**src/rtl/instr_word_encoder.sv**
```systemverilog
// Builds RV32 R-type / ADDI words from ALU operation requests and streams them into imem from word 0.
// Optional INSTR_ENC_NOP_PAD_EN: after the last request, fill the remaining words with NOP.
module instr_word_encoder #(
   parameter int unsigned ADDR_W = 8,
   parameter int unsigned DEPTH  = 256
) (
   input  logic              clk,
   input  logic              rst_n,
   input  logic              start,
   input  logic              req_valid,
   output logic              req_ready,
   input  logic              req_last,
   input  logic [3:0]        req_alu_op,
   input  logic              req_is_imm,
   input  logic [4:0]        req_rd,
   input  logic [4:0]        req_rs1,
   input  logic [4:0]        req_rs2,
   input  logic [11:0]       req_imm,
   output logic              imem_we,
   output logic [ADDR_W-1:0] imem_addr,
   output logic [31:0]       imem_wdata,
   output logic              busy,
   output logic              done,
   output logic              full,
   output logic              illegal,
   output logic [ADDR_W:0]   word_count
);

   localparam int unsigned      CNT_W    = ADDR_W + 1;
   localparam logic [CNT_W-1:0] DEPTH_C  = CNT_W'(DEPTH);
   localparam logic [31:0]      NOP_WORD = 32'h0000_0013;
   localparam logic [3:0]       OP_ADD   = 4'b0010;
   localparam logic [3:0]       OP_SUB   = 4'b0100;

`ifdef INSTR_ENC_NOP_PAD_EN
   typedef enum logic [1:0] {S_IDLE, S_LOAD, S_PAD, S_DONE} state_e;
`else
   typedef enum logic [1:0] {S_IDLE, S_LOAD, S_DONE} state_e;
`endif

   state_e             state_q, state_d;
   logic [CNT_W-1:0]   word_count_q, word_count_d;
   logic [ADDR_W-1:0]  imem_addr_q, imem_addr_d;
   logic [31:0]        imem_wdata_q, imem_wdata_d;
   logic               imem_we_q, imem_we_d;
   logic               busy_q, busy_d;
   logic               done_q, done_d;
   logic               full_q, full_d;
   logic               illegal_q, illegal_d;

   logic               req_legal;
   logic [2:0]         funct3;
   logic [6:0]         funct7;
   logic [31:0]        enc_word;
   logic               accept;
   logic [CNT_W-1:0]   count_inc;

   // Instruction encoding for the presented request
   always_comb begin
      funct3    = 3'd0;
      funct7    = (req_alu_op == OP_SUB) ? 7'h20 : 7'h00;
      req_legal = !req_alu_op[3] && (!req_is_imm || (req_alu_op == OP_ADD));
      case (req_alu_op[2:0])
         3'd0:    funct3 = 3'd7;
         3'd1:    funct3 = 3'd6;
         3'd2:    funct3 = 3'd0;
         3'd3:    funct3 = 3'd1;
         3'd4:    funct3 = 3'd0;
         3'd5:    funct3 = 3'd5;
         3'd6:    funct3 = 3'd2;
         default: funct3 = 3'd4;
      endcase
      if (req_is_imm)
         enc_word = {req_imm, req_rs1, 3'b000, req_rd, 7'h13};
      else
         enc_word = {funct7, req_rs2, req_rs1, funct3, req_rd, 7'h33};
   end

   assign req_ready = (state_q == S_LOAD) && (word_count_q < DEPTH_C);
   assign accept    = req_valid && req_ready;
   assign count_inc = word_count_q + CNT_W'(1);

   // Next-state and registered-output logic; the write pointer is the low bits of word_count
   always_comb begin
      state_d      = state_q;
      word_count_d = word_count_q;
      imem_we_d    = 1'b0;
      imem_addr_d  = imem_addr_q;
      imem_wdata_d = imem_wdata_q;
      done_d       = done_q;
      full_d       = full_q;
      illegal_d    = 1'b0;
      case (state_q)
         S_IDLE, S_DONE: begin
            if (start) begin
               state_d      = S_LOAD;
               word_count_d = '0;
               done_d       = 1'b0;
               full_d       = 1'b0;
            end else if (state_q == S_DONE) begin
               done_d = 1'b1;
            end
         end
         S_LOAD: begin
            if (accept) begin
               if (req_legal) begin
                  imem_we_d    = 1'b1;
                  imem_addr_d  = word_count_q[ADDR_W-1:0];
                  imem_wdata_d = enc_word;
                  word_count_d = count_inc;
               end else begin
                  illegal_d = 1'b1;
               end
               if (req_last) begin
`ifdef INSTR_ENC_NOP_PAD_EN
                  state_d = (word_count_d < DEPTH_C) ? S_PAD : S_DONE;
`else
                  state_d = S_DONE;
`endif
               end else if (word_count_d == DEPTH_C) begin
                  full_d  = 1'b1;
                  state_d = S_DONE;
               end
            end
         end
`ifdef INSTR_ENC_NOP_PAD_EN
         S_PAD: begin
            imem_we_d    = 1'b1;
            imem_addr_d  = word_count_q[ADDR_W-1:0];
            imem_wdata_d = NOP_WORD;
            word_count_d = count_inc;
            if (count_inc == DEPTH_C) state_d = S_DONE;
         end
`endif
         default: state_d = S_IDLE;
      endcase
      busy_d = (state_d != S_IDLE) && (state_d != S_DONE);
   end

   always_ff @(posedge clk or negedge rst_n) begin
      if (!rst_n) begin
         state_q      <= S_IDLE;
         word_count_q <= '0;
         imem_we_q    <= 1'b0;
         imem_addr_q  <= '0;
         imem_wdata_q <= '0;
         busy_q       <= 1'b0;
         done_q       <= 1'b0;
         full_q       <= 1'b0;
         illegal_q    <= 1'b0;
      end else begin
         state_q      <= state_d;
         word_count_q <= word_count_d;
         imem_we_q    <= imem_we_d;
         imem_addr_q  <= imem_addr_d;
         imem_wdata_q <= imem_wdata_d;
         busy_q       <= busy_d;
         done_q       <= done_d;
         full_q       <= full_d;
         illegal_q    <= illegal_d;
      end
   end

   assign imem_we    = imem_we_q;
   assign imem_addr  = imem_addr_q;
   assign imem_wdata = imem_wdata_q;
   assign busy       = busy_q;
   assign done       = done_q;
   assign full       = full_q;
   assign illegal    = illegal_q;
   assign word_count = word_count_q;

endmodule

```
**config.mk**
```make
export PLATFORM = asap7
export DESIGN_NAME = instr_word_encoder
export DESIGN_NICKNAME = d
export VERILOG_FILES = /design/src/rtl/instr_word_encoder.sv
export SDC_FILE = /design/constraint.sdc
export NUM_CORES = 1
export LEC_CHECK = 0
export BUFFER_PORTS_ARGS = -buffer_cell BUFx2_ASAP7_75t_R
export CAP_MARGIN = 20
export CORE_UTILIZATION = 33
export CORNER = BC
export DETAILED_ROUTE_END_ITERATION = 7
export GPL_TIMING_DRIVEN = 0
export HOLD_SLACK_MARGIN = 5.0
export PLACE_DENSITY = 0.68
export SLEW_MARGIN = 25
export SYNTH_ARGS = -nofsm -noshare
export SYNTH_HDL_FRONTEND = slang
export SYNTH_SLANG_ARGS = --single-unit
```
**constraint.sdc**
```tcl
# times in ps, capacitances in fF
create_clock -name clk -period 291 [get_ports clk]
set_clock_uncertainty 15 [all_clocks]
set_input_delay 14.55 -clock clk [delete_from_list [all_inputs] [get_ports clk]]
set_output_delay 14.55 -clock clk [all_outputs]
set_load 2 [all_outputs]
```
==> reports/results.tsv, run 1 <==
metric	value	unit
synth_area_leaders	DFFASRHQNx1 (51%), INVx1 (7.1%), AO21x1 (5.9%)	
die_x	12.6	um
switchingPower	0.413	mW
synth_cell_type_count	30	
worstHoldPathCells	5	
drtIter0Drc	59	
rows	39	
io_pins	92	
hold_viol_final	0	
numCtsBuffers	5	
finalSetupTns	0	ps
post_cts_resize_count	0	
die_area	159	sq um
overflow	0	
die_h	12.6	um
slew_headroom	0.613	
clockRootBuffer	BUFx2	
multi_input_area	13.8	sq um
status	complete, no violations	
m3_length	435	um
core_area	111	sq um
worstSetupStartpointType	flip-flop	
criticalPathCategory	flip-flop to flip-flop	
critical_path_buf_inv_count	6	
instances_no_fill	608	
hold_path_class	input port to flip-flop	
critPathMaxStageDelay	64	ps
final_nets	567	
p_clk_frac	0.096	
yosysSeqAreaShare	0.509	
crit_family	buffers and inverters	
critPathSlowestCell	DFFASRHQNx1	
synth.top_cells.by_count	INVx1 (60), DFFASRHQNx1 (50), AO21x1 (25)	
vias_per_cell	5.50	
cap_viol_max_count	0	
power.total	1.14	mW
htree_levels	2	
wire_per_inst	1.49	um
initial_core_util	0.334	
antenna_left	0	
critPathMaxFanout	10	
pwr-share-seq	0.393	
drv_slew	0	
synth_top_flop_cell	DFFASRHQNx1	
setup_viol	0	
finish.utilization	0.510	
async_reset_ff_frac	1.00	
vdd_ir_drop_max	6820	uV
tightest_slew	124	ps
fin_crit	252	ps
clock-sinks	50	
powerDensity	20000	mW/mm^2
endpoint_kind	flip-flop	
internal_power	0.726	mW
fillers	620	
wl_m4	89	um
wl_m2	337	um
grt_pass1_wl	1440	um
syn_inst	272	
yosysTopAreaCell	DFFASRHQNx1	
cp_data_arrival_time	265	ps
gp_congestion	0.540	
power_leakage	29.1	nW
clk_path_buf_depth	2	
holdBufCountCts	101	
numPortBuffers	88	
via_count	3343	
drive_gt1_frac	0.534	
crit_path_cell_trace	INVx3 -> AND3x1 -> BUFx6f -> NAND2x2 -> OR2x2 -> BUFx6f -> INVx6 -> BUFx6f -> AND3x1 -> BUFx2 -> AO21x2	
grt_max_degree	39	
post-route-period-util	0.867	
clk_latency	42	ps
required	304	ps
pwr-share-comb	0.512	
place_inst	489	
cp_num_cells	11	
grt_pass1_vias	3206	
dpl.hpwl	611	um
cts_tree	done	
cts_setup_buffers	0	
grt_use_total	0.0688	
yosysMostFrequentCell	INVx1	
syn2layout_area_growth	52.6	%
avgSynthCellArea	0.137	sq um
synth_area	37.2	sq um
reg2reg_depth	11	
cpMostUsedCell	BUFx6f	
clk_pin_slew	31	ps
clock.fmax	3.96	GHz
yosysWarnings	1	
first_pass_iters	3	
wirelength	905	um
sw_frac_of_total	0.363	
yosysTopAreaCellShare	0.509	
seq_area	19.0	sq um
ys_ff_latch	50	
drcViolationCount	0	
rsz0062_at_grt	false	
antenna_cells	0	
==> worst min-delay path: cells and delay by family <==
family / cells / cell delay, ps
AND/OR/NAND/NOR: 1 / 7
buffers and inverters: 3 / 43
AO/OA/AOI/OAI: 1 / 11
==> metal layers <==
layer	vias to the layer above	part of all wire	GRT usage
M1	1323	-	-
M3	191	0.48	0.138
M5	0	0.046	0.0247
M7	-	0	0
M6	0	0	0
M2	1781	0.37	0.143
M4	48	0.098	0.0328
==> flip-flops by register name, summed over array words and instances, names as in the netlist <==
register	count
imem_wdata	27
done	1
full	1
imem_we	1
state_q	1
imem_addr	8
illegal	1
word_count	9
busy	1
==> worst paths after layout <==
check | startpoint | endpoint | slack, ps
max in group asynchronous | rst_n | imem_wdata[5]$_DFFE_PN0P_ | 198
worst min register to register | imem_wdata[4]$_DFFE_PN0P_ | imem_wdata[4]$_DFFE_PN0P_ | 23
worst max-delay path | busy$_DFF_PN0_ | imem_wdata[27]$_DFFE_PN0P_ | 39
worst min-delay path | req_is_imm | imem_wdata[5]$_DFFE_PN0P_ | 9
min in group asynchronous | rst_n | imem_wdata[13]$_DFFE_PN0P_ | 16
worst max register to register | busy$_DFF_PN0_ | imem_wdata[27]$_DFFE_PN0P_ | 39
==> per-stage QoR <==
step,area [sq um],hold slack (ps),setup WS (ps)
final,56.8,8.58,38.7
after global routing,56.8,5.40,31.9
after floorplan,39.5,-17.4,65.7
after CTS,56.0,-6.47,41.9
after global placement,48.1,17.2,58.3
after detailed placement,48.1,18.2,57.9
==> cells by family (layout without fill, tap and decap cells) <==
kind of cell           Yosys count  count (layout)  synth area share
AND/OR/NAND/NOR                 71              71             0.175
flip-flops                      50              50             0.509
AO/OA/AOI/OAI                   68              68             0.188
other                            2              53           0.00235
XOR/XNOR                         2               2           0.00862
buffers and inverters           79             286             0.117
==> cell type report <==
class | count | share of cell area
timing repair buffer | 200 | 0.257
clock buffer | 7 | 0.00898
buffer | 17 | 0.0272
tie | 53 | 0.0408
inverter | 62 | 0.0495
multi-input combinational | 141 | 0.243
tap | 78 | 0.0400
sequential | 50 | 0.334
==> power groups by stage <==
stage	Combinational (mW)	Sequential (mW)	Clock [mW]
global route	0.613	0.454	0.118
CTS	0.581	0.447	0.111
floorplan	0.358	0.448	0
detailed placement	0.525	0.456	0
finish	0.583	0.447	0.109
global placement	0.523	0.454	0
==> cells in the final DEF, fill, tap and decap left out <==
cell	n
AND2x2	17
AND3x1	12
AND4x1	1
AND5x1	3
AO21x1	25
AO21x2	7
AO32x1	3
AOI21x1	7
BUFx2	219
BUFx3	1
BUFx6f	4
DFFASRHQNx1	50
INVx1	60
INVx3	1
INVx6	1
NAND2x1	8
NAND2x2	1
NOR2x1	3
NOR3x1	1
OA211x2	6
OA21x2	15
OA31x2	1
OAI21x1	4
OR2x2	8
OR3x1	14
OR4x1	1
OR5x1	2
TIEHIx1	50
TIELOx1	3
XNOR2x2	2
No activity file was read; power rests on OpenSTA's default activity.
==> inputs of run 2 (changes only) <==
==> config.mk (replaced) <==
export PLATFORM = asap7
export DESIGN_NAME = instr_word_encoder
export DESIGN_NICKNAME = d
export VERILOG_FILES = /design/src/rtl/instr_word_encoder.sv
export SDC_FILE = /design/constraint.sdc
export NUM_CORES = 1
export LEC_CHECK = 0
export CAP_MARGIN = 20
export CORE_UTILIZATION = 33
export CORNER = BC
export DETAILED_ROUTE_END_ITERATION = 7
export DONT_BUFFER_PORTS = 1
export GPL_TIMING_DRIVEN = 0
export HOLD_SLACK_MARGIN = 5.0
export PLACE_DENSITY = 0.6
export SLEW_MARGIN = 25
export SYNTH_ARGS = -nofsm -noshare
export SYNTH_HDL_FRONTEND = slang
export SYNTH_SLANG_ARGS = --single-unit
export TNS_END_PERCENT = 10
==> reports/results.tsv, run 2 (same netlist as run 1, synthesis figures left out) <==
metric	value	unit
status	complete, no violations	
finish.utilization	0.470	
die_h	12.6	um
overflow	0	
gp_congestion	0.539	
initial_core_util	0.334	
final_common_cell	BUFx2	
reg2reg_depth	12	
numCtsBuffers	5	
clk_pin_slew	37	ps
critPathMaxFanout	10	
numPortBuffers	0	
largest_reg_flops	27	
htree_levels	2	
antenna_left	0	
clk_path_buf_depth	2	
power_leakage	26.4	nW
powerDensity	20900	mW/mm^2
finalSetupTns	0	ps
reg2reg_setup_slack	20	ps
die_area	159	sq um
post_cts_resize_count	0	
holdBufCountCts	102	
wl_m2	340	um
drtIter0Drc	65	
clock.fmax	3.69	GHz
clockRootBuffer	BUFx2	
rsz0062_at_grt	false	
startpoint	busy$_DFF_PN0_	
r2r_start	busy$_DFF_PN0_	
grt_use_total	0.0653	
reg2reg_to	imem_wdata[28]$_DFFE_PN0P_	
m3_length	442	um
instances_no_fill	545	
cts_tree	done	
cp_data_arrival_time	287	ps
clock-sinks	50	
grt_pass1_vias	2826	
cap_viol_max_count	0	
via_count	3093	
final_nets	503	
wire_per_inst	1.66	um
die_x	12.6	um
clk_latency	44	ps
required	307	ps
vias_per_cell	5.68	
wl_m4	80	um
worstSetupStartpointType	flip-flop	
cts_setup_buffers	0	
fin_crit	271	ps
rows	39	
core_area	111	sq um
setup_viol	0	
slew_headroom	0.491	
hold_viol_final	0	
antenna_cells	0	
dpl.hpwl	579	um
drv_slew	0	
grt_max_degree	51	
wirelength	904	um
hold_path_class	input port to async pin	
first_pass_iters	3	
place_inst	401	
vdd_ir_drop_max	7520	uV
syn2layout_area_growth	40.9	%
post-route-period-util	0.931	
tightest_slew	163	ps
power.total	1.10	mW
endpoint_kind	flip-flop	
drive_gt1_frac	0.471	
drcViolationCount	0	
endpoint	imem_wdata[28]$_DFFE_PN0P_	
criticalPathCategory	flip-flop to flip-flop	
grt_pass1_wl	1350	um
final_cell_mix	BUFx2 (153), INVx1 (60), DFFASRHQNx1 (50), TIEHIx1 (50), AO21x1 (25)	
io_pins	92	
==> run 2: layout make-up <==
| cell class | count | area [sq um] |
|---|---|---|
| plain buffers | 17 | 1.55 |
| clock buffers | 6 | 0.598 |
| clock inverters | 2 | 0.190 |
| fillers | 598 | 59.0 |
| inverters | 62 | 2.81 |
| multi-input cells | 141 | 13.8 |
| flip-flops and latches | 50 | 19.0 |
| well taps | 78 | 2.27 |
| tie cells | 53 | 2.32 |
| repair buffers | 136 | 9.91 |
==> run 2: per-layer routing <==
layer	up-vias	global-route usage	part of all wire
M1	1196	-	-
M2	1666	0.139	0.38
M3	177	0.132	0.49
M4	54	0.0239	0.088
M5	0	0.0242	0.045
M6	0	0	0
M7	-	0	0
==> run 2: through the flow <==
stage	worst slack [ps]	hold slack (ps)	cell area, sq um
2_1_floorplan	65.7	-17.4	39.5
4_1_cts	22.6	-23.3	50.0
3_3_place_gp	54.1	-16.4	41.7
5_1_grt	11.2	6.12	52.4
6_report	20.0	5.27	52.4
3_5_place_dp	53.0	-16.6	41.7
==> run 2: worst max-delay path: stages (launching register included) <==
cell	delay, ps
DFFASRHQNx1	65
INVx3	13
AND3x1	21
BUFx6f	15
NAND2x2	8
OR2x2	18
BUFx6f	16
INVx6	10
BUFx6f	16
AND3x1	19
BUFx2	14
AO21x2	11
BUFx2	13
==> run 2: power by group <==
| group | switching [mW] | internal [mW] | total [mW] |
|---|---|---|---|
| registers | 0.0626 | 0.386 | 0.449 |
| clock network | 0.0897 | 0.0528 | 0.143 |
| logic | 0.257 | 0.250 | 0.507 |
| total | 0.409 | 0.689 | 1.10 |
==> run 2: how the worst min path moves through the flow <==
| stage | to | slack, ps | cells after the start |
|---|---|---|---|
| global route | full$_DFFE_PN0P_ | 6 | 6 |
| global placement | imem_addr[7]$_DFFE_PN0P_ | -16 | 0 |
| floorplan | busy$_DFF_PN0_ | -17 | 0 |
| finish | word_count[5]$_DFFE_PN0P_ | 5 | 3 |
| detailed placement | imem_addr[5]$_DFFE_PN0P_ | -17 | 0 |
| CTS | illegal$_DFF_PN0_ | -23 | 3 |
==> inputs of run 3 (changes only) <==
--- a/config.mk
+++ b/config.mk
@@ -6,13 +6,12 @@
 export NUM_CORES = 1
 export LEC_CHECK = 0
 export CAP_MARGIN = 20
-export CORE_UTILIZATION = 33
+export CORE_UTILIZATION = 40
 export CORNER = BC
 export DETAILED_ROUTE_END_ITERATION = 7
 export DONT_BUFFER_PORTS = 1
-export GPL_TIMING_DRIVEN = 0
 export HOLD_SLACK_MARGIN = 5.0
-export PLACE_DENSITY = 0.6
+export PLACE_DENSITY = 0.68
 export SLEW_MARGIN = 25
 export SYNTH_ARGS = -nofsm -noshare
 export SYNTH_HDL_FRONTEND = slang
==> reports/results.tsv, run 3 (same netlist as run 1, synthesis figures left out) <==
metric	value	unit
grt_max_degree	39	
numPortBuffers	0	
die_h	11.6	um
wire_per_inst	1.69	um
m3_length	446	um
clk_pin_slew	32	ps
final_cell_mix	BUFx2 (146), INVx1 (60), DFFASRHQNx1 (50), TIEHIx1 (50), AO21x1 (25)	
clock-sinks	50	
preCtsSetupSlack	49.8	ps
startpoint	busy$_DFF_PN0_	
drive_gt1_frac	0.457	
powerDensity	20900	mW/mm^2
core_area	90.8	sq um
wirelength	888	um
hold_path_class	input port to flip-flop	
critPathSlowestCell	DFFASRHQNx1	
crit_path_cell_trace	INVx3 -> AND3x1 -> NAND2x2 -> OR2x2 -> INVx6 -> OA211x2 -> BUFx2 -> AOI21x1 -> BUFx2	
die_area	136	sq um
pwr-share-seq	0.423	
sw_frac_of_total	0.378	
worstSetupStartpointType	flip-flop	
critical_path_buf_inv_count	4	
place_inst	378	
setup_ws	16.9	ps
post_cts_resize_count	0	
fillers	524	
first_pass_iters	3	
die_x	11.6	um
grt_use_total	0.0754	
clk_latency	42	ps
power_leakage	24.9	nW
drtIter0Drc	76	
switchingPower	0.401	mW
numCtsBuffers	5	
via_count	3070	
endpoint_kind	flip-flop	
status	complete, no violations	
dpl.hpwl	535	um
setup_viol	0	
critPathMaxStageDelay	63	ps
wl_m4	88	um
post-route-period-util	0.942	
hold_viol_final	0	
pwr-share-comb	0.467	
vias_per_cell	5.85	
r2r_start	busy$_DFF_PN0_	
instances_no_fill	525	
slew_headroom	0.604	
worstHoldStart	req_last	
p_clk_frac	0.109	
antenna_cells	0	
required	306	ps
rows	35	
seq_area	19.0	sq um
clock.fmax	3.65	GHz
finalSetupTns	0	ps
drcViolationCount	0	
cpMostUsedCell	BUFx2	
largest_reg_flops	27	
clockRootBuffer	BUFx2	
syn2layout_area_growth	36.7	%
tightest_slew	127	ps
drv_slew	0	
wl_m2	288	um
multi_input_area	13.8	sq um
io_pins	92	
initial_core_util	0.410	
fin_area	50.9	sq um
crit_family	simple AND/OR/NAND/NOR gates	
clk_path_buf_depth	2	
grt_pass1_vias	2788	
internal_power	0.660	mW
criticalPathCategory	flip-flop to flip-flop	
htree_levels	2	
rsz0062_at_grt	false	
fin_crit	274	ps
antenna_left	0	
vdd_ir_drop_max	4860	uV
gp_congestion	0.527	
cts_tree	done	
post_dp_cell_area	40.2	sq um
final_common_cell	BUFx2	
critPathMaxFanout	37	
overflow	0	
grt_pass1_wl	1320	um
cp_data_arrival_time	289	ps
final_nets	491	
cap_viol_max_count	0	
run 3: cell count changes in the layout (fill, tap and decap cells not counted):
cell and delta:
BUFx12 -1, BUFx2 -7, BUFx6f -3, INVx3 +1, INVx4 -1, INVx5 -1
run 3: cell type report:
cell class,count,area share
Sequential cell,50,0.372
Multi-Input combinational cell,141,0.272
Timing Repair Buffer,141,0.204
Inverter,62,0.0553
Tie cell,53,0.0455
Tap cell,70,0.0401
Clock buffer,7,0.0100
Clock inverter,1,0.00143
run 3: final timing paths:
kind                            cells after the start  slack, ps                         end
worst min-delay path                                6          8              busy$_DFF_PN0_
worst max-delay path                                9         17  imem_wdata[22]$_DFFE_PN0P_
worst min register to register                      1         23   imem_wdata[4]$_DFFE_PN0P_
max in group asynchronous                           6        196  imem_wdata[10]$_DFFE_PN0P_
worst max register to register                      9         17  imem_wdata[22]$_DFFE_PN0P_
min in group asynchronous                           6         18    imem_addr[1]$_DFFE_PN0P_
run 3: power by group through the flow:
stage                     clock network (mW)  registers [mW]  logic [mW]
final                                  0.116           0.449       0.496
after global routing                   0.125           0.456       0.521
after floorplan                            0           0.448       0.358
after detailed placement                   0           0.455       0.378
after global placement                     0           0.454       0.375
after CTS                              0.118           0.448       0.480
run 3: repair_timing:
action                    CTS  global route
setup buffers               0             0
hold buffers              101            38
hold endpoints to repair   98            29
run 3: worst register-to-register path: stages (launching register included):
cell,delay [ps]
DFFASRHQNx1,63
INVx3,11
AND3x1,27
NAND2x2,13
OR2x2,32
INVx6,24
OA211x2,40
BUFx2,15
AOI21x1,8
BUFx2,14
run 3: per-layer routing:
layer	global-route usage	vias to the layer above
M7	0	-
M6	0	0
M5	0.0328	2
M4	0.0307	68
M3	0.155	183
M2	0.151	1645
M1	-	1172
run 3: metrics by stage:
step / power, mW / hold slack, ps / utilization
finish: 1.06 / 8.03 / 0.560
floorplan: 0.806 / -17.4 / -
global placement: 0.829 / -16.3 / 0.442
detailed placement: 0.833 / -16.4 / 0.442
global route: 1.10 / 6.49 / 0.560
CTS: 1.05 / -23.9 / 0.530
